This design was run with a modified .lib file in place of the original IHP SG13G2 PDK's. Gate delays, capacitances and power were changed (see the excerpt below), so these are not the results of the original IHP SG13G2. The PDK's .lef, .gds and wire RC files are unchanged.

File: src/rtl/stream_deserializer_if.sv
// Beat-in / word-out bundle for the stream deserializer.
// master = beat source and word consumer, slave = the deserializer itself.
interface stream_deserializer_if #(
  parameter int DATA_W = 16,
  parameter int LANE_W = 1
);
  localparam int MOD_W = $clog2(DATA_W + 1);

  logic [LANE_W-1:0] data_i;
  logic              data_val_i;
  logic              data_last_i;
  logic [DATA_W-1:0] deser_data_o;
  logic [MOD_W-1:0]  deser_data_mod_o;
  logic              deser_data_val_o;

  modport master (
    output data_i, data_val_i, data_last_i,
    input  deser_data_o, deser_data_mod_o, deser_data_val_o
  );

  modport slave (
    input  data_i, data_val_i, data_last_i,
    output deser_data_o, deser_data_mod_o, deser_data_val_o
  );
endinterface

File: src/rtl/stream_deserializer.sv
// Serial-to-parallel converter: packs LANE_W-bit beats into DATA_W-bit words,
// with early close via data_last_i producing a zero-padded word and bit count.
module stream_deserializer #(
  parameter int DATA_W    = 16,
  parameter int LANE_W    = 1,
  parameter int MSB_FIRST = 1
) (
  input logic                  clk_i,
  input logic                  srst_i,
  stream_deserializer_if.slave bus
);
  localparam int BEATS = DATA_W / LANE_W;
  localparam int CNT_W = (BEATS > 1) ? $clog2(BEATS) : 1;
  localparam int MOD_W = $clog2(DATA_W + 1);
  localparam logic [CNT_W-1:0] LAST_BEAT = CNT_W'(BEATS - 1);

  logic [CNT_W-1:0]  cnt_q, cnt_d;
  logic [DATA_W-1:0] acc_q, acc_d;
  logic [DATA_W-1:0] data_q, data_d;
  logic [MOD_W-1:0]  mod_q, mod_d;
  logic              val_q, val_d;
  logic [DATA_W-1:0] merged;

  always_ff @(posedge clk_i) begin
    if (srst_i) begin
      cnt_q  <= '0;
      acc_q  <= '0;
      data_q <= '0;
      mod_q  <= '0;
      val_q  <= 1'b0;
    end else begin
      cnt_q  <= cnt_d;
      acc_q  <= acc_d;
      data_q <= data_d;
      mod_q  <= mod_d;
      val_q  <= val_d;
    end
  end

  // The accumulator is cleared on completion, so unwritten lanes stay zero.
  always_comb begin
    merged = acc_q;
    for (int k = 0; k < BEATS; k++) begin
      if (int'(cnt_q) == k) begin
        if (MSB_FIRST != 0) merged[DATA_W-1-k*LANE_W -: LANE_W] = bus.data_i;
        else                merged[k*LANE_W +: LANE_W]          = bus.data_i;
      end
    end
  end

  always_comb begin
    cnt_d  = cnt_q;
    acc_d  = acc_q;
    data_d = data_q;
    mod_d  = mod_q;
    val_d  = 1'b0;
    if (bus.data_val_i) begin
      if (bus.data_last_i || cnt_q == LAST_BEAT) begin
        data_d = merged;
        mod_d  = MOD_W'((int'(cnt_q) + 1) * LANE_W);
        val_d  = 1'b1;
        cnt_d  = '0;
        acc_d  = '0;
      end else begin
        acc_d  = merged;
        cnt_d  = cnt_q + CNT_W'(1);
      end
    end
  end

  assign bus.deser_data_o     = data_q;
  assign bus.deser_data_mod_o = mod_q;
  assign bus.deser_data_val_o = val_q;
endmodule

File: src/flat_wrapper.sv
// flat-port wrapper written by rule: the top's interface ports become plain ports
module stream_deserializer_flat 
#(
  parameter int DATA_W    = 16,
  parameter int LANE_W    = 1,
  parameter int MSB_FIRST = 1
)
  (clk_i, srst_i, bus_data_i, bus_data_val_i, bus_data_last_i, bus_deser_data_o, bus_deser_data_mod_o, bus_deser_data_val_o);
  stream_deserializer_if #(.DATA_W(DATA_W), .LANE_W(LANE_W)) bus_i ();
  input logic clk_i;
  input logic srst_i;
  input wire logic [$bits(bus_i.data_i)-1:0] bus_data_i;
  input wire logic [$bits(bus_i.data_val_i)-1:0] bus_data_val_i;
  input wire logic [$bits(bus_i.data_last_i)-1:0] bus_data_last_i;
  output wire logic [$bits(bus_i.deser_data_o)-1:0] bus_deser_data_o;
  output wire logic [$bits(bus_i.deser_data_mod_o)-1:0] bus_deser_data_mod_o;
  output wire logic [$bits(bus_i.deser_data_val_o)-1:0] bus_deser_data_val_o;
  assign bus_i.data_i = bus_data_i;
  assign bus_i.data_val_i = bus_data_val_i;
  assign bus_i.data_last_i = bus_data_last_i;
  assign bus_deser_data_o = bus_i.deser_data_o;
  assign bus_deser_data_mod_o = bus_i.deser_data_mod_o;
  assign bus_deser_data_val_o = bus_i.deser_data_val_o;
  stream_deserializer #(.DATA_W(DATA_W), .LANE_W(LANE_W), .MSB_FIRST(MSB_FIRST)) u_core (.clk_i(clk_i), .srst_i(srst_i), .bus(bus_i));
endmodule
File: config.mk
export PLATFORM = ihp-sg13g2
export DESIGN_NAME = stream_deserializer_flat
export DESIGN_NICKNAME = d
export VERILOG_FILES = /design/src/rtl/stream_deserializer_if.sv /design/src/rtl/stream_deserializer.sv /design/src/flat_wrapper.sv
export SDC_FILE = /design/constraint.sdc
export NUM_CORES = 1
export LEC_CHECK = 0
export ABC_AREA = 0
export BUFFER_PORTS_ARGS = -buffer_cell sg13g2_buf_2
export CELL_PAD_IN_SITES_DETAIL_PLACEMENT = 0
export CELL_PAD_IN_SITES_GLOBAL_PLACEMENT = 2
export CORE_UTILIZATION = 35
export DETAILED_ROUTE_END_ITERATION = 8
export LIB_FILES = /design/modified/sg13g2_stdcell_typ_1p20V_25C.lib
export PLACE_DENSITY_LB_ADDON = 0.1
export SETUP_SLACK_MARGIN = 0.5
export SYNTH_ARGS = -nofsm -noshare
export SYNTH_HDL_FRONTEND = slang
export SYNTH_SLANG_ARGS = --single-unit
File: constraint.sdc
create_clock -name clk_i -period 1.4 [get_ports clk_i]
set_input_delay 0.14 -clock clk_i [delete_from_list [all_inputs] [get_ports clk_i]]
set_output_delay 0.14 -clock clk_i [all_outputs]
set_load 0.02 [all_outputs]
File: ihp-sg13g2_excerpts/config.mk
# From ihp-sg13g2/config.mk (excerpt)
# The design's config.mk overrides what is set with ?=.
export DONT_USE_CELLS += \
sg13g2_lgcp_1 \
sg13g2_sighold \
sg13g2_slgcp_1 \
sg13g2_dfrbp_2
export IO_PLACER_V ?= Metal2
export IO_PLACER_H ?= Metal3
export CORE_MARGIN ?= 17.5
export PLACE_DENSITY ?= 0.65
export MIN_ROUTING_LAYER    ?= Metal2
export MAX_ROUTING_LAYER    ?= Metal5
File: ihp-sg13g2_excerpts/tech.lef
# From ihp-sg13g2/lef/sg13g2_tech.lef (excerpt)
LAYER Metal2
  TYPE ROUTING ;
  DIRECTION VERTICAL ;
  PITCH 0.48 ;
  WIDTH 0.20 ;
END Metal2
LAYER Metal3
  TYPE ROUTING ;
  DIRECTION HORIZONTAL ;
  PITCH 0.42 ;
  WIDTH 0.20 ;
END Metal3
LAYER Metal4
  TYPE ROUTING ;
  DIRECTION VERTICAL ;
  PITCH 0.48 ;
  WIDTH 0.20 ;
END Metal4
LAYER Metal5
  TYPE ROUTING ;
  DIRECTION HORIZONTAL ;
  PITCH 0.42 ;
  WIDTH 0.20 ;
END Metal5
# From ihp-sg13g2/lef/sg13g2_stdcell.lef (excerpt)
SITE CoreSite
  CLASS CORE ;
  SIZE 0.48 BY 3.78 ;
END CoreSite
File: ihp-sg13g2_excerpts/setRC.tcl
# From ihp-sg13g2/setRC.tcl (excerpt)
# Resistance in kohm and capacitance in pF, per um of wire. Final timing uses extracted values instead.
set_layer_rc -layer Metal2 -resistance 2.53519E-03 -capacitance 1.69121E-04
set_layer_rc -layer Metal3 -resistance 1.54329E-03 -capacitance 1.82832E-04
set_layer_rc -layer Metal4 -resistance 6.31424E-04 -capacitance 1.66454E-04
set_layer_rc -layer Metal5 -resistance 6.84051E-04 -capacitance 8.57431E-05
set_wire_rc -signal -resistance 2.07259E-03 -capacitance 1.73072E-04
set_wire_rc -clock -resistance 2.48603E-03 -capacitance 1.44812E-04
File: ihp-sg13g2_excerpts/modified/cells.lib
/* modified .lib: these are not the original PDK's values */
/* An excerpt, not the whole library; the values are the modified ones that the flow read. Cells:
   for some kinds of gate, the type with the most total area after synthesis of the first run. It
   also covers part of the worst setup path after synthesis of the first run. Delay tables are given
   for some arcs of that path, cut to the rows and columns near its slews and loads. Of an arc's
   conditions, only those that set its delay on the path are kept. Further tables are examples, with
   their first few index points only. Other cells, attributes and tables are omitted. */
/* /design/modified/sg13g2_stdcell_typ_1p20V_25C.lib (modified) */
library (sg13g2_stdcell_typ_1p20V_25C) {
  delay_model : table_lookup;
  capacitive_load_unit (1,pf);
  leakage_power_unit : "1pW";
  time_unit : "1ns";
  voltage_unit : "1V";
  nom_voltage : 1.2;
  power_lut_template (POWER_7x7ds1) {
    variable_1 : input_transition_time;
    variable_2 : total_output_net_capacitance;
  }
  lu_table_template (TIMING_DELAY_7x7ds1) {
    variable_1 : input_net_transition;
    variable_2 : total_output_net_capacitance;
  }
  power_lut_template (passive_POWER_7x1ds1) {
    variable_1 : input_transition_time;
  }
  cell (sg13g2_a21oi_2) {
    area : 14.5152;
    cell_leakage_power : 242.683;
    pin (Y) {
      direction : "output";
      function : "!((A1*A2)+B1)";
      timing () {
        related_pin : "A2";
        timing_sense : negative_unate;
        timing_type : combinational;
        cell_rise (TIMING_DELAY_7x7ds1) {
          index_1 ("0.174, 0.3294");
          index_2 ("0.001, 0.0468, 0.078");
          values ( \
            "0.156928, 0.409507, 0.561201", \
            "0.190971, 0.491128, 0.652363" \
          );
        }
      }
      timing () {
        related_pin : "B1";
        timing_sense : negative_unate;
        timing_type : combinational;
        when : "(A1 * !A2)";
        cell_rise (TIMING_DELAY_7x7ds1) {
          index_1 ("0.0186, 0.0966, 0.174");
          index_2 ("0.001, 0.0468");
          values ( \
            "0.0667307, 0.294149", \
            "0.10965, 0.35264", \
            "0.13474, 0.408916" \
          );
        }
      }
      internal_power () {
        related_pin : "B1";
        rise_power (POWER_7x7ds1) {
          index_1 ("0.0186, 0.0966, 0.174");
          index_2 ("0.001, 0.0468");
          values ( \
            "0.00608422, 0.00748393", \
            "0.00606541, 0.0068785", \
            "0.00670774, 0.00654312" \
          );
        }
      }
    }
    pin (A1) {
      direction : "input";
      capacitance : 0.00447604;
    }
    pin (A2) {
      direction : "input";
      capacitance : 0.00468182;
    }
    pin (B1) {
      direction : "input";
      capacitance : 0.00434288;
    }
  }
  cell (sg13g2_and2_1) {
    area : 9.072;
    cell_leakage_power : 214.672;
    pin (X) {
      direction : "output";
      function : "(A*B)";
      timing () {
        related_pin : "A";
        timing_sense : positive_unate;
        timing_type : combinational;
        cell_rise (TIMING_DELAY_7x7ds1) {
          index_1 ("0.0186, 0.0966");
          index_2 ("0.001, 0.0234");
          values ( \
            "0.0961314, 0.195869", \
            "0.142806, 0.243955" \
          );
        }
      }
    }
    pin (A) {
      direction : "input";
      capacitance : 0.00231373;
    }
    pin (B) {
      direction : "input";
      capacitance : 0.00230787;
    }
  }
  cell (sg13g2_buf_1) {
    area : 7.2576;
    cell_leakage_power : 119.142;
    pin (X) {
      direction : "output";
      function : "A";
    }
    pin (A) {
      direction : "input";
      capacitance : 0.00219549;
    }
  }
  cell (sg13g2_buf_8) {
    area : 23.5872;
    pin (X) {
      direction : "output";
      function : "A";
      timing () {
        related_pin : "A";
        timing_sense : positive_unate;
        timing_type : combinational;
        cell_rise (TIMING_DELAY_7x7ds1) {
          index_1 ("0.174, 0.3294");
          index_2 ("0.001, 0.1872");
          values ( \
            "0.176231, 0.289441", \
            "0.229228, 0.349088" \
          );
        }
      }
    }
    pin (A) {
      direction : "input";
      capacitance : 0.00830881;
    }
  }
  cell (sg13g2_dfrbpq_1) {
    area : 48.9888;
    cell_leakage_power : 735.143;
    pin (Q) {
      direction : "output";
      function : "IQ";
      timing () {
        related_pin : "CLK";
        timing_sense : non_unate;
        timing_type : rising_edge;
        cell_rise (TIMING_DELAY_7x7ds1) {
          index_1 ("0.0186, 0.0966, 0.174");
          index_2 ("0.001, 0.0234");
          values ( \
            "0.187574, 0.265867", \
            "0.23266, 0.311642", \
            "0.263462, 0.3423" \
          );
        }
      }
    }
    pin (CLK) {
      direction : "input";
      capacitance : 0.00218805;
      internal_power () {
        rise_power (passive_POWER_7x1ds1) {
          index_1 ("0.0186, 0.0966, 0.174");
          values ( \
            "0.0163493, 0.0157775, 0.0158166" \
          );
        }
      }
    }
    pin (D) {
      direction : "input";
      capacitance : 0.0011215;
    }
    pin (RESET_B) {
      direction : "input";
      capacitance : 0.00401846;
    }
    ff (IQ,IQN) {
      clear : "RESET_B'";
      clocked_on : "CLK";
      next_state : "D";
    }
  }
  cell (sg13g2_inv_1) {
    area : 5.4432;
    cell_leakage_power : 132.307;
    pin (Y) {
      direction : "output";
      function : "!(A)";
      timing () {
        related_pin : "A";
        timing_sense : negative_unate;
        timing_type : combinational;
        cell_rise (TIMING_DELAY_7x7ds1) {
          index_1 ("0.0186, 0.0966, 0.174");
          index_2 ("0.001, 0.0234");
          values ( \
            "0.0263228, 0.108668", \
            "0.0509868, 0.163045", \
            "0.0633079, 0.206118" \
          );
        }
      }
    }
    pin (A) {
      direction : "input";
      capacitance : 0.0028101;
    }
  }
  cell (sg13g2_mux2_1) {
    area : 18.144;
    cell_leakage_power : 349.801;
    pin (X) {
      direction : "output";
      function : "(!S*A0)+(S*A1)";
      timing () {
        related_pin : "A0";
        timing_sense : positive_unate;
        timing_type : combinational;
        cell_rise (TIMING_DELAY_7x7ds1) {
          index_1 ("0.0186, 0.0966");
          index_2 ("0.001, 0.0234, 0.039");
          values ( \
            "0.129863, 0.245946, 0.318912", \
            "0.188239, 0.304869, 0.377993" \
          );
        }
      }
    }
    pin (A0) {
      direction : "input";
      capacitance : 0.00180736;
    }
    pin (A1) {
      direction : "input";
      capacitance : 0.001875;
    }
    pin (S) {
      direction : "input";
      capacitance : 0.0032827;
    }
  }
  cell (sg13g2_nand3_1) {
    area : 9.072;
    cell_leakage_power : 124.674;
    pin (Y) {
      direction : "output";
      function : "!(A*B*C)";
    }
    pin (A) {
      direction : "input";
      capacitance : 0.00201584;
    }
    pin (B) {
      direction : "input";
      capacitance : 0.00210664;
    }
    pin (C) {
      direction : "input";
      capacitance : 0.00208542;
    }
  }
  cell (sg13g2_nand4_1) {
    area : 10.8864;
    pin (Y) {
      direction : "output";
      function : "!(A*B*C*D)";
      timing () {
        related_pin : "D";
        timing_sense : negative_unate;
        timing_type : combinational;
        cell_fall (TIMING_DELAY_7x7ds1) {
          index_1 ("0.0186, 0.0966, 0.174, 0.3294");
          index_2 ("0.001, 0.0234");
          values ( \
            "0.13273, 0.417424", \
            "0.17407, 0.463976", \
            "0.2024, 0.501498", \
            "0.243984, 0.566424" \
          );
        }
      }
    }
    pin (A) {
      direction : "input";
      capacitance : 0.00200972;
    }
    pin (B) {
      direction : "input";
      capacitance : 0.00210724;
    }
    pin (C) {
      direction : "input";
      capacitance : 0.00212035;
    }
    pin (D) {
      direction : "input";
      capacitance : 0.00209954;
    }
  }
  cell (sg13g2_nor2_1) {
    area : 7.2576;
    cell_leakage_power : 117.751;
    pin (Y) {
      direction : "output";
      function : "!(A+B)";
      timing () {
        related_pin : "A";
        timing_sense : negative_unate;
        timing_type : combinational;
        cell_rise (TIMING_DELAY_7x7ds1) {
          index_1 ("0.0186, 0.0966, 0.174");
          index_2 ("0.001, 0.0234, 0.039");
          values ( \
            "0.0817984, 0.337188, 0.512257", \
            "0.127941, 0.397878, 0.573536", \
            "0.153013, 0.450832, 0.628731" \
          );
        }
      }
    }
    pin (A) {
      direction : "input";
      capacitance : 0.00209807;
    }
    pin (B) {
      direction : "input";
      capacitance : 0.00201415;
    }
  }
  cell (sg13g2_o21ai_1) {
    area : 9.072;
    cell_leakage_power : 151.968;
    pin (Y) {
      direction : "output";
      function : "!((A1+A2)*B1)";
      timing () {
        related_pin : "A2";
        timing_sense : negative_unate;
        timing_type : combinational;
        cell_fall (TIMING_DELAY_7x7ds1) {
          index_1 ("0.0186, 0.0966, 0.174");
          index_2 ("0.001, 0.0234");
          values ( \
            "0.0743193, 0.252642", \
            "0.118249, 0.31892", \
            "0.142263, 0.373562" \
          );
        }
      }
      internal_power () {
        related_pin : "B1";
        rise_power (POWER_7x7ds1) {
          index_1 ("0.0186, 0.0966, 0.174");
          index_2 ("0.001, 0.0234");
          values ( \
            "0.00226124, 0.00294696", \
            "0.00205646, 0.00263182", \
            "0.00225444, 0.00243867" \
          );
        }
      }
    }
    pin (A1) {
      direction : "input";
      capacitance : 0.00337155;
    }
    pin (A2) {
      direction : "input";
      capacitance : 0.0033406;
    }
    pin (B1) {
      direction : "input";
      capacitance : 0.00320963;
    }
  }
  cell (sg13g2_or2_1) {
    area : 9.072;
    cell_leakage_power : 151.661;
    pin (X) {
      direction : "output";
      function : "(A+B)";
      timing () {
        related_pin : "A";
        timing_sense : positive_unate;
        timing_type : combinational;
        cell_rise (TIMING_DELAY_7x7ds1) {
          index_1 ("0.0186, 0.0966, 0.174");
          index_2 ("0.001, 0.0234");
          values ( \
            "0.0986417, 0.214097", \
            "0.163678, 0.280049", \
            "0.20562, 0.323512" \
          );
        }
      }
    }
    pin (A) {
      direction : "input";
      capacitance : 0.0017775;
    }
    pin (B) {
      direction : "input";
      capacitance : 0.00165393;
    }
  }
  cell (sg13g2_tiehi) {
    area : 7.2576;
    cell_leakage_power : 96.9704;
    pin (L_HI) {
      direction : "output";
      function : "1";
    }
  }
}
# results with the modified .lib
# ---- Use of the excerpt's cells after synthesis of the first run
# lib_cell count area_um2
set synth_cells_by_type {}
lappend synth_cells_by_type {dfrbpq_1 42 2057.5}
lappend synth_cells_by_type {o21ai_1 47 426.4}
lappend synth_cells_by_type {a21oi_2 15 217.7}
lappend synth_cells_by_type {nand3_1 23 208.7}
lappend synth_cells_by_type {and2_1 15 136.1}
lappend synth_cells_by_type {nor2_1 14 101.6}
lappend synth_cells_by_type {nand4_1 7 76.2}
lappend synth_cells_by_type {buf_1 8 58.1}
lappend synth_cells_by_type {buf_8 2 47.2}
lappend synth_cells_by_type {mux2_1 2 36.3}
lappend synth_cells_by_type {inv_1 6 32.7}
lappend synth_cells_by_type {or2_1 3 27.2}
lappend synth_cells_by_type {tiehi 1 7.3}
lappend synth_cells_by_type {{other types (13)} 46 435.3}
lappend synth_cells_by_type {total 231 3868.2}

# ---- Slew, load and delay along the worst setup path after synthesis of the first run
# No wires, ideal clock.
dict set report synth_path_start {
  path_kind {reg2reg}
  launch_clk_at_ns 0.0000
}
# lib_cell arc edge_in_out input_slew_ns load_pF cell_delay_ns out_arrival_ns
set synth_arcs {}
lappend synth_arcs {dfrbpq_1 {CLK -> Q} {rise -> rise} 0.0000 0.0178 0.2356 0.2356}
lappend synth_arcs {nand4_1 {D -> Y} {rise -> fall} 0.0982 0.0100 0.2918 0.5274}
lappend synth_arcs {a21oi_2 {A2 -> Y} {fall -> rise} 0.2408 0.0330 0.3626 0.8900}
lappend synth_arcs {buf_8 {A -> X} {rise -> rise} 0.2966 0.0362 0.2405 1.1304}
lappend synth_arcs {o21ai_1 {A2 -> Y} {rise -> fall} 0.0648 0.0042 0.1280 1.2584}
lappend synth_arcs {a21oi_2 {B1 -> Y} {fall -> rise} 0.1056 0.0011 0.1132 1.3716}
dict set report synth_capture {
  arrival_time_ns 1.3716
  t_required_ns 1.2390
  slack_ns -0.1326
}

# results with the modified .lib
==> tab_implementation.tex, run 1 <==
\begin{tabular}{lr}
\hline
Metric & Value \\
\hline
\multicolumn{2}{l}{\textbf{Status}} \\
\quad Result of the run & complete, but fails checks \\
\quad Violated checks & negative setup slack \\
\multicolumn{2}{l}{\textbf{CTS}} \\
\quad Clock tree root buffer cell & buf\_4 \\
\quad TritonCTS clock tree & built \\
\quad Number of buffers added by the clock tree synthesis step & 9 \\
\quad Total number of clock tree sinks & 42 \\
\quad CTS HTree Levels & 3 \\
\quad Worst-case clock buffer depth & 2 \\
\quad Worst-skew pair later-pin latency & 0.37 ns \\
\quad Clock input transition at the sequential cells of the worst setup and hold paths & 0.07 ns \\
\quad Hold bufs inserted after CTS & 0 \\
\multicolumn{2}{l}{\textbf{Yosys}} \\
\quad Main combinational cell family by area after synthesis & simple AND/OR/NAND/NOR gates \\
\quad Share of synthesized cell area in and, or, nand and nor gates & 20.6\% \\
\quad Seq cells post-synth & 42 \\
\quad Most frequently used flop master after synthesis & dfrbpq\_1 \\
\quad Avg Cell Area, Syn & 16.7 µm² \\
\quad Cell variety after synth & 26 \\
\quad Portion of netlist area occupied by mux cells & 0.938\% \\
\quad List of most frequent post-synthesis cells & 47 x o21ai\_1, 42 x dfrbpq\_1, 23 x nand3\_1 \\
\quad Largest cells by area after synthesis & dfrbpq\_1 53\%, o21ai\_1 11\%, a21oi\_2 5.6\%, nand3\_1 5.4\%, and2\_1 3.5\% \\
\quad Library cell with the largest summed area after synthesis & dfrbpq\_1 \\
\quad Top-area cell type share of the netlist area & 53.2\% \\
\quad Sequential share of the synthesized area & 53.2\% \\
\quad Yosys warnings & 1 \\
\quad Fraction of synthesized cell area in xor and xnor cells & 0\% \\
\quad Most numerous cell in the Yosys netlist & o21ai\_1 \\
\quad Fraction of the mapped netlist area in compound gates & 20.0\% \\
\quad Total standard cell area after synthesis & 0.00387 mm² \\
\quad Cell count after synthesis & 231 \\
\multicolumn{2}{l}{\textbf{Cells and area}} \\
\quad Final Non-Filler Cells & 386 \\
\quad Post-route standard cell area excluding fillers & 0.00586 mm² \\
\quad Final design utilization & 54.8\% \\
\quad Combined area of the multi-input logic cells & 0.00176 mm² \\
\quad Nets@finish & 387 \\
\quad Diodes inserted & 0 \\
\quad Ratio of cells with drive above 1 in the final layout & 37.3\% \\
\quad \# fillers & 639 \\
\quad Area overhead of the layout relative to synthesis & 51.4\% \\
\quad Register area & 0.00210 mm² \\
\multicolumn{2}{l}{\textbf{Detailed routing}} \\
\quad Routed wire length & 8010 µm \\
\quad DRC & 0 \\
\quad Number of search-and-repair iterations in the first detailed-routing pass & 6 \\
\quad Number of DRC markers after the initial detailed-route iteration & 78 \\
\quad Wirelength per Cell & 20.7 µm \\
\quad Remaining antenna violation count after routing & 0 \\
\quad Detail-routed via count per cell & 5.15 \\
\quad Vias after detailed routing & 1,986 \\
\multicolumn{2}{l}{\textbf{Setup path}} \\
\quad Most numerous cell on the critical path & buf\_1 \\
\quad Critical path endpoint category & register \\
\quad Crit path DAT & 1.87 ns \\
\quad Cell-by-cell listing of the critical path & nand4\_1, buf\_1, buf\_1, buf\_1, buf\_1, buf\_2, o21ai\_1, a221oi\_1 \\
\quad Critical path class & register to register \\
\quad Kind of start point of the critical path & register \\
\quad Largest incremental delay on the critical path & 0.31 ns \\
\quad Family of cells with the greatest summed delay on the critical path & buffers and inverters \\
\quad Critical-path maximum fanout & 3 \\
\quad Slowest CP cell & nand4\_1 \\
\quad Crit path required time & 1.60 ns \\
\quad Critical path buffer and inverter count & 5 \\
\multicolumn{2}{l}{\textbf{Die}} \\
\quad Die extent in x & 140 µm \\
\quad Number of top-level design ports & 27 \\
\quad Cell row count & 27 \\
\quad Std-Cell Core Area & 0.0107 mm² \\
\quad Total die area & 0.0196 mm² \\
\quad Initial Util & 36.2\% \\
\quad N\_taps & 0 \\
\quad Die span in y & 140 µm \\
\multicolumn{2}{l}{\textbf{Timing}} \\
\quad Max-fanout violation count & 0 \\
\quad Count of endpoints failing hold in the final timing report & 0 \\
\quad Hold slack & 0.186 ns \\
\quad Final Max Tran Viols & 0 \\
\quad Total Negative Setup Slacks & -6.82 ns \\
\quad Worst setup slack after layout & -0.279 ns \\
\quad Worst rel slew slack & 86.1\% \\
\quad Minimum clock period after layout & 1.68 ns \\
\quad Maximum operating frequency & 0.596 GHz \\
\quad Finish-stage setup viols & 39 \\
\quad Unrepaired setup endpoints after global routing & yes \\
\quad Final Cycle Share & 120\% \\
\quad Clock Skew & 0.0149 ns \\
\quad Tightest Pin Transition & 0.349 ns \\
\multicolumn{2}{l}{\textbf{GRT}} \\
\quad First-pass GRT wire length & 12,900 µm \\
\quad Initial antenna violation count & 0 \\
\quad Maximum number of pins on one net before global-route repair & 9 \\
\quad Via count of the first global-routing pass & 2,131 \\
\quad Global Route Usage Sum & 5.80\% \\
\quad Total gr overflow & 0 \\
\multicolumn{2}{l}{\textbf{Place}} \\
\quad Cell area reported after detailed placement & 0.00476 mm² \\
\quad Post-detail-place hpwl & 5730 µm \\
\quad Pre-CTS setup slack & -0.231 ns \\
\quad Number of buffers inserted by port buffering & 26 \\
\quad Number of instances in the placed design & 335 \\
\quad Routability cong. & 0.463 \\
\multicolumn{2}{l}{\textbf{Power}} \\
\quad Pwr per Cell Area & 626 mW/mm² \\
\quad Final Total Pwr & 3.66 mW \\
\quad Leak pwr & 526 nW \\
\quad IR drop worst, VDD & 0.00783 V \\
\multicolumn{2}{l}{\textbf{Flow run}} \\
\quad Number of max-capacitance violations reported & 0 \\
\multicolumn{2}{l}{\textbf{Hold path}} \\
\quad HP Class & input port to register \\
\hline
\end{tabular}
==> registers in the layout (all words and copies together), names as in the netlist <==
register                     count
u_core.bus.deser_data_mod_o      5
u_core.acc_q                    16
u_core.bus.deser_data_val_o      1
u_core.cnt_q                     4
u_core.bus.deser_data_o         16
==> routing by layer <==
metal	wire length [µm]	part of all wire (%)	vias up	track usage [%]
Metal4	47	0.59	0	0
Metal2	4490	56	866	14.4
Metal3	3470	43	11	9.41
Metal5	0	0	-	0
Metal1	-	-	1109	-
==> repair_timing <==
item	4_1_cts	5_1_grt
gates resized for setup	63	35
setup endpoints to repair	63	64
pin swaps	27	33
gates cloned	0	0
setup buffers	17	19
==> cells in the final DEF (no fill, tap or decap) <==
master,instances
or3_1,1
buf_1,62
and4_1,1
or2_1,3
a21oi_2,18
nand4_1,7
nor4_2,1
buf_8,32
mux2_1,2
nor2_1,3
o21ai_1,47
nor2_2,11
a21oi_1,6
nand2b_2,3
and2_1,8
nor2b_2,3
buf_16,2
and2_2,7
nor2b_1,3
tiehi,42
buf_4,10
a221oi_1,1
dfrbpq_1,17
dfrbpq_2,25
nand2b_1,3
nor3_2,4
and3_1,1
nand2_2,4
nand2_1,3
buf_2,24
a22oi_1,3
inv_1,6
nand3_1,23
==> final cells by class <==
| type | count | share of cell area [%] |
|---|---|---|
| Sequential cell | 42 | 35.9 |
| Multi-Input combinational cell | 166 | 30.0 |
| Timing Repair Buffer | 115 | 25.3 |
| Tie cell | 42 | 5.21 |
| Clock buffer | 15 | 2.97 |
| Inverter | 6 | 0.558 |
==> final timing paths <==
check                  startpoint                             end  slack [ns]  cells past startpoint
setup / recovery  u_core.cnt_q[0]  u_core.bus.deser_data_mod_o[3]       -0.28                      8
hold / removal    bus_data_last_i                 u_core.cnt_q[0]        0.19                      4
setup reg to reg  u_core.cnt_q[0]  u_core.bus.deser_data_mod_o[3]       -0.28                      8
hold reg to reg   u_core.acc_q[0]                 u_core.acc_q[0]        0.40                      1
==> tightest hold or removal path: stages <==
cell and delay, ns:
buf_2 0.14, nor3_2 0.12, a21oi_2 0.07, nor2_2 0.06
==> report_power, final <==
group          total, mW  internal, mW  switching (mW)
clock network      0.788         0.535           0.253
registers           2.48          2.46          0.0173
logic              0.393         0.272           0.120
==> logic make-up (layout without fill, tap and decap cells) <==
kind of cell | Yosys count | in the layout
simple gates | 89 | 89
compound gates | 75 | 75
flops | 42 | 42
buf+inv | 22 | 136
mux | 2 | 2
other cells | 1 | 42
No activity file was read; power rests on OpenSTA's default activity.
==> run 2, diff against run 1 <==
Settings changed: BUFFER_PORTS_ARGS -buffer_cell sg13g2_buf_2 to default, CORE_UTILIZATION 35 to 37, DONT_BUFFER_PORTS from default to 1.
# results with the modified .lib
==> tab_implementation.tex, run 2 (synthesis gave the netlist of run 1 again) <==
\begin{tabular}{lr}
\hline
Metric & Value \\
\hline
\multicolumn{2}{l}{\textbf{Status}} \\
\quad Result of the run & complete, but fails checks \\
\quad Violated checks & negative setup slack \\
\multicolumn{2}{l}{\textbf{Cells and area}} \\
\quad Commonest cells after routing, fill and taps aside & 47 x o21ai\_1, 42 x tiehi, 41 x buf\_1 \\
\quad Register area & 0.00206 mm² (-1.8\%) \\
\quad Most frequent standard cell in the layout excluding fill and tap cells & o21ai\_1 \\
\quad \# fillers & 609 (-4.7\%) \\
\quad Nets@finish & 339 (-12\%) \\
\quad Diodes inserted & 0 (unchanged) \\
\quad Post-route standard cell area excluding fillers & 0.00514 mm² (-12\%) \\
\quad Area overhead of the layout relative to synthesis & 32.9\% \\
\quad Ratio of cells with drive above 1 in the final layout & 25.1\% (-12 points) \\
\quad Combined area of the multi-input logic cells & 0.00173 mm² (-1.7\%) \\
\multicolumn{2}{l}{\textbf{CTS}} \\
\quad Worst-case clock buffer depth & 2 (unchanged) \\
\quad Clock input transition at the sequential cells of the worst setup and hold paths & 0.07 ns (about the same) \\
\quad CTS HTree Levels & 3 (unchanged) \\
\quad Number of buffers added by the clock tree synthesis step & 9 (unchanged) \\
\quad Total number of clock tree sinks & 42 (unchanged) \\
\quad TritonCTS clock tree & built \\
\quad Worst-skew pair later-pin latency & 0.36 ns (about the same) \\
\quad Clock tree root buffer cell & buf\_4 \\
\multicolumn{2}{l}{\textbf{Die}} \\
\quad Std-Cell Core Area & 0.0100 mm² (-6.4\%) \\
\quad N\_taps & 0 (unchanged) \\
\quad Die span in y & 137 µm (-2.1\%) \\
\quad Number of top-level design ports & 27 (unchanged) \\
\quad Cell row count & 26 (-3.7\%) \\
\quad Total die area & 0.0188 mm² (-4.1\%) \\
\quad Die extent in x & 137 µm (-2.1\%) \\
\quad Initial Util & 38.7\% (+2.5 points) \\
\multicolumn{2}{l}{\textbf{Place}} \\
\quad Post-detail-place hpwl & 5540 µm (-3.2\%) \\
\quad Routability cong. & 0.453 (-2.3\%) \\
\quad Number of buffers inserted by port buffering & 0 (-100\%) \\
\quad Cell area reported after detailed placement & 0.00455 mm² (-4.5\%) \\
\multicolumn{2}{l}{\textbf{Setup path}} \\
\quad Worst R2R Path Depth & 6 (-2) \\
\quad Critical-path maximum fanout & 5 (+2) \\
\quad Crit path required time & 1.61 ns (about the same) \\
\quad Setup slack of the most critical reg-to-reg path & -0.15 ns (+0.13 ns) \\
\quad Critical path class & register to register \\
\quad Crit path DAT & 1.77 ns (-0.10 ns) \\
\quad Critical path endpoint category & register \\
\quad Endpoint of the most critical register-to-register path & u\_core.bus.deser\_data\_o[15] \\
\quad Kind of start point of the critical path & register \\
\quad R2r startpoint & u\_core.cnt\_q[1] \\
\multicolumn{2}{l}{\textbf{GRT}} \\
\quad Global Route Usage Sum & 5.79\% (-0.0081 points) \\
\quad Initial antenna violation count & 0 (unchanged) \\
\quad Maximum number of pins on one net before global-route repair & 17 (+8) \\
\quad Via count of the first global-routing pass & 1,905 (-11\%) \\
\quad First-pass GRT wire length & 12,200 µm (-5.2\%) \\
\quad Total gr overflow & 0 (unchanged) \\
\multicolumn{2}{l}{\textbf{Timing}} \\
\quad Max-fanout violation count & 0 (unchanged) \\
\quad Worst setup slack after layout & -0.151 ns (+0.128 ns) \\
\quad Count of endpoints failing hold in the final timing report & 0 (unchanged) \\
\quad Minimum clock period after layout & 1.55 ns (-0.128 ns) \\
\quad Worst rel slew slack & 90.7\% (+4.6 points) \\
\quad Tightest Pin Transition & 0.234 ns (-0.115 ns) \\
\quad Final Max Tran Viols & 0 (unchanged) \\
\quad Finish-stage setup viols & 37 (-5.1\%) \\
\quad Final Cycle Share & 111\% (-9.1 points) \\
\quad Maximum operating frequency & 0.645 GHz (+8.2\%) \\
\quad Unrepaired setup endpoints after global routing & yes \\
\quad Total Negative Setup Slacks & -3.64 ns (+3.17 ns) \\
\quad Clock Skew & 0.00785 ns (-0.00702 ns) \\
\multicolumn{2}{l}{\textbf{Detailed routing}} \\
\quad Wirelength per Cell & 21.7 µm (+4.4\%) \\
\quad Remaining antenna violation count after routing & 0 (unchanged) \\
\quad Detail-routed via count per cell & 5.34 (+3.9\%) \\
\quad Routed wire length & 7320 µm (-8.6\%) \\
\quad Number of DRC markers after the initial detailed-route iteration & 62 (-21\%) \\
\quad DRC & 0 (unchanged) \\
\quad Number of search-and-repair iterations in the first detailed-routing pass & 4 (-2) \\
\quad Vias after detailed routing & 1,806 (-9.1\%) \\
\multicolumn{2}{l}{\textbf{Hold path}} \\
\quad Worst Min Path Start & srst\_i \\
\quad HP Class & input port to register \\
\quad Hold path endpoint & u\_core.acc\_q[0] \\
\quad Cells on Worst Hold Path & 2 (-2) \\
\multicolumn{2}{l}{\textbf{Power}} \\
\quad Final Total Pwr & 3.48 mW (-5.0\%) \\
\quad Leak pwr & 522 nW (-0.78\%) \\
\quad IR drop worst, VDD & 0.00806 V (+2.9\%) \\
\quad Pwr per Cell Area & 677 mW/mm² (+8.2\%) \\
\multicolumn{2}{l}{\textbf{Flow run}} \\
\quad Number of max-capacitance violations reported & 0 (unchanged) \\
\hline
\end{tabular}
==> run 2: area by class of cell <==
class | instances | area share [%]
Sequential cell | 42 | 40.2
Multi-Input combinational cell | 166 | 33.6
Timing Repair Buffer | 67 | 16.3
Tie cell | 42 | 5.93
Clock buffer | 15 | 3.39
Inverter | 6 | 0.635
==> run 2: power by group <==
group / internal, mW / switching, mW
registers: 2.45 / 0.0342
clock network: 0.534 / 0.245
logic: 0.138 / 0.0790
==> run 2: worst max path at each step <==
stage,startpoint,endpoint,slack (ns),depth (start not counted)
final,u_core.cnt_q[1],u_core.bus.deser_data_o[15],-0.15,6
after global routing,u_core.cnt_q[2],u_core.acc_q[10],-0.28,6
after floorplan,u_core.cnt_q[1],u_core.bus.deser_data_o[5],-0.08,5
after global placement,u_core.cnt_q[1],u_core.acc_q[4],-0.23,5
after detailed placement,u_core.cnt_q[1],u_core.acc_q[4],-0.19,5
after CTS,u_core.cnt_q[1],u_core.bus.deser_data_o[8],-0.14,6
==> run 2: metal layers <==
| layer | track usage [%] | vias to the layer above | wire length, µm | part of all wire [%] |
|---|---|---|---|---|
| Metal5 | 0 | - | 0 | 0 |
| Metal4 | 0 | 0 | 68 | 0.93 |
| Metal3 | 9.15 | 13 | 3250 | 44 |
| Metal1 | - | 1024 | - | - |
| Metal2 | 14.7 | 769 | 4010 | 55 |
==> run 2: stage by stage <==
step | hold slack (ns) | worst slack [ns] | util, % | instances
floorplan | 0.278 | -0.0762 | - | 272
global placement | 0.237 | -0.225 | 45.5 | 306
detailed placement | 0.234 | -0.194 | 45.5 | 306
CTS | 0.0489 | -0.144 | 49.7 | 331
global route | 0.0351 | -0.278 | 51.4 | 338
finish | 0.0697 | -0.151 | 51.4 | 338
==> run 2: critical path: stages, from the launching register on <==
cell and delay (ns):
dfrbpq_2 0.27, buf_8 0.13, buf_1 0.11, nor4_2 0.26
mux2_1 0.38, nor2_2 0.14, nor2_2 0.10
==> run 2: what timing repair did <==
item                                   4_1_cts  5_1_grt
hold buffers                                 3        0
endpoints found under the hold margin       11        0
setup endpoints to repair                   42       42
gates cloned                                 0        0
pin swaps                                   23       24
setup buffers                                7        6
gates resized for setup                     18       24
==> run 3, diff against run 2 <==
Settings changed: SETUP_SLACK_MARGIN 0.5 to 0.3.
# results with the modified .lib
==> tab_implementation.tex, run 3 (synthesis gave the netlist of run 1 again) <==
\begin{tabular}{lr}
\hline
Metric & Value \\
\hline
\multicolumn{2}{l}{\textbf{Status}} \\
\quad Result of the run & complete, but fails checks \\
\quad Violated checks & negative setup slack \\
\multicolumn{2}{l}{\textbf{Cells and area}} \\
\quad \# fillers & 590 (-3.1\%) \\
\quad Most frequent standard cell in the layout excluding fill and tap cells & buf\_1 \\
\quad Diodes inserted & 0 (unchanged) \\
\quad Post-route standard cell area excluding fillers & 0.00529 mm² (+2.9\%) \\
\quad Final Non-Filler Cells & 353 (+4.4\%) \\
\quad Final design utilization & 52.9\% (+1.5 points) \\
\quad Ratio of cells with drive above 1 in the final layout & 25.8\% (+0.63 points) \\
\quad Nets@finish & 353 (+4.1\%) \\
\quad Area overhead of the layout relative to synthesis & 36.7\% \\
\quad Commonest cells after routing, fill and taps aside & 55 x buf\_1, 47 x o21ai\_1, 42 x tiehi \\
\multicolumn{2}{l}{\textbf{Setup path}} \\
\quad Setup slack of the most critical reg-to-reg path & -0.19 ns (-0.04 ns) \\
\quad Crit path required time & 1.60 ns (about the same) \\
\quad Critical path endpoint category & register \\
\quad Kind of start point of the critical path & register \\
\quad Worst R2R Path Depth & 6 (unchanged) \\
\quad Critical path class & register to register \\
\quad R2r startpoint & u\_core.cnt\_q[1] \\
\quad Launching element of the worst setup path & u\_core.cnt\_q[1] \\
\quad Critical-path maximum fanout & 8 (+3) \\
\quad Crit path DAT & 1.79 ns (+0.02 ns) \\
\quad Endpoint of the most critical register-to-register path & u\_core.bus.deser\_data\_o[5] \\
\quad Critical path destination & u\_core.bus.deser\_data\_o[5] \\
\multicolumn{2}{l}{\textbf{Timing}} \\
\quad Final Cycle Share & 113\% (+2.5 points) \\
\quad Count of endpoints failing hold in the final timing report & 0 (unchanged) \\
\quad Worst rel slew slack & 88.0\% (-2.6 points) \\
\quad Unrepaired setup endpoints after global routing & yes \\
\quad Max-fanout violation count & 0 (unchanged) \\
\quad Total Negative Setup Slacks & -4.36 ns (-0.716 ns) \\
\quad Worst setup slack after layout & -0.186 ns (-0.0351 ns) \\
\quad Clock Skew & 0.0123 ns (+0.00446 ns) \\
\quad Hold slack & 0.116 ns (+0.0462 ns) \\
\quad Minimum clock period after layout & 1.59 ns (+0.0351 ns) \\
\quad Final Max Tran Viols & 0 (unchanged) \\
\quad Finish-stage setup viols & 36 (-2.7\%) \\
\quad Tightest Pin Transition & 0.300 ns (+0.0663 ns) \\
\quad Maximum operating frequency & 0.630 GHz (-2.2\%) \\
\multicolumn{2}{l}{\textbf{Die}} \\
\quad Number of top-level design ports & 27 (unchanged) \\
\quad Total die area & 0.0188 mm² (unchanged) \\
\quad Cell row count & 26 (unchanged) \\
\quad Die span in y & 137 µm (unchanged) \\
\quad Die extent in x & 137 µm (unchanged) \\
\quad Std-Cell Core Area & 0.0100 mm² (unchanged) \\
\quad N\_taps & 0 (unchanged) \\
\quad Initial Util & 38.7\% (unchanged) \\
\multicolumn{2}{l}{\textbf{Place}} \\
\quad Number of buffers inserted by port buffering & 0 (unchanged) \\
\quad Post-detail-place hpwl & 5480 µm (-1.1\%) \\
\quad Routability cong. & 0.447 (-1.3\%) \\
\quad Cell area reported after detailed placement & 0.00447 mm² (-1.8\%) \\
\quad Number of instances in the placed design & 305 (-0.33\%) \\
\multicolumn{2}{l}{\textbf{CTS}} \\
\quad Number of buffers added by the clock tree synthesis step & 9 (unchanged) \\
\quad TritonCTS clock tree & built \\
\quad CTS HTree Levels & 3 (unchanged) \\
\quad Worst-case clock buffer depth & 2 (unchanged) \\
\quad Clock tree root buffer cell & buf\_4 \\
\quad Total number of clock tree sinks & 42 (unchanged) \\
\quad Clock input transition at the sequential cells of the worst setup and hold paths & 0.07 ns (about the same) \\
\quad Worst-skew pair later-pin latency & 0.37 ns (about the same) \\
\multicolumn{2}{l}{\textbf{GRT}} \\
\quad Global-route layer with the greatest usage & Metal2 \\
\quad Grt Metal3 use & 9.15\% (unchanged) \\
\quad Maximum number of pins on one net before global-route repair & 17 (unchanged) \\
\quad Initial antenna violation count & 0 (unchanged) \\
\quad Routing usage on Metal2 & 14.0\% (-0.69 points) \\
\quad Via count of the first global-routing pass & 1,960 (+2.9\%) \\
\quad Global Route Usage Sum & 5.67\% (-0.12 points) \\
\quad GR Metal4 Demand/Resource & 0.122\% (+0.12 points) \\
\quad Total gr overflow & 0 (unchanged) \\
\quad First-pass GRT wire length & 12,000 µm (-1.6\%) \\
\multicolumn{2}{l}{\textbf{Detailed routing}} \\
\quad Wirelength per Cell & 21.8 µm (+0.84\%) \\
\quad Detail-routed via count per cell & 5.42 (+1.5\%) \\
\quad Vias after detailed routing & 1,915 (+6.0\%) \\
\quad Routed wire length & 7710 µm (+5.3\%) \\
\quad Remaining antenna violation count after routing & 0 (unchanged) \\
\quad Number of search-and-repair iterations in the first detailed-routing pass & 4 (unchanged) \\
\quad Number of DRC markers after the initial detailed-route iteration & 83 (+34\%) \\
\quad DRC & 0 (unchanged) \\
\multicolumn{2}{l}{\textbf{Power}} \\
\quad Pwr per Cell Area & 669 mW/mm² (-1.2\%) \\
\quad Leak pwr & 510 nW (-2.3\%) \\
\quad IR drop worst, VDD & 0.00632 V (-22\%) \\
\multicolumn{2}{l}{\textbf{Hold path}} \\
\quad Cells on Worst Hold Path & 3 (+1) \\
\quad HP Class & input port to register \\
\quad Worst Min Path Start & bus\_data\_val\_i \\
\multicolumn{2}{l}{\textbf{Flow run}} \\
\quad Number of max-capacitance violations reported & 0 (unchanged) \\
\hline
\end{tabular}
-- run 3: cell count changes in the layout (fill, tap and decap cells not counted), moves of 2 or more --
| cell | delta |
|---|---|
| buf_1 | +14 |
| nand2b_2 | +3 |
| nor2_2 | +2 |
| nor2_1 | -2 |
| buf_4 | -5 |
| nand2b_1 | -3 |
| buf_2 | +4 |
-- run 3: worst min-delay path by stage --
| stage | slack, ns | endpoint |
|---|---|---|
| final | 0.12 | u_core.cnt_q[1] |
| after global routing | 0.09 | u_core.cnt_q[1] |
| after CTS | 0.008 | u_core.bus.deser_data_mod_o[0] |
| after detailed placement | 0.22 | u_core.cnt_q[3] |
| after global placement | 0.23 | u_core.cnt_q[3] |
| after floorplan | 0.28 | u_core.bus.deser_data_mod_o[3] |
-- run 3: critical path, stage by stage, from the launching register on --
cell and delay [ns]:
dfrbpq_2 0.27, nand4_1 0.26, a21oi_2 0.22, buf_2 0.23
buf_8 0.16, o21ai_1 0.14, a21oi_2 0.13
-- run 3: per-layer routing --
metal,vias to the layer above,wire length (µm)
Metal5,-,18
Metal4,2,132
Metal3,33,3330
Metal2,830,4230
Metal1,1050,-
-- run 3: cell type report --
type / instances / area [µm²] / area share, %
Tie cell: 42 / 305 / 5.76
Multi-Input combinational cell: 166 / 1750 / 33.0
Inverter: 6 / 32.7 / 0.617
Timing Repair Buffer: 81 / 958 / 18.1
Sequential cell: 42 / 2060 / 39.0
Clock buffer: 16 / 181 / 3.43
-- run 3: what timing repair did --
item,CTS,global route
endpoints found under the hold margin,10,1
hold buffers,3,1
endpoints found under the setup margin,41,42
setup buffers,14,13
pin swaps,25,23
gates resized for setup,20,36
-- run 3: report_power, final --
part | internal (mW) | switching, mW | total, mW
sequential | 2.45 | 0.0344 | 2.48
clock | 0.550 | 0.265 | 0.815
combinational | 0.158 | 0.0837 | 0.241
total | 3.16 | 0.383 | 3.54
-- run 3: through the flow --
stage	power [mW]	setup WS (ns)
after CTS	3.49	-0.138
after floorplan	2.64	-0.0762
after global placement	2.67	-0.140
final	3.54	-0.186
after global routing	3.63	-0.306
after detailed placement	2.68	-0.111
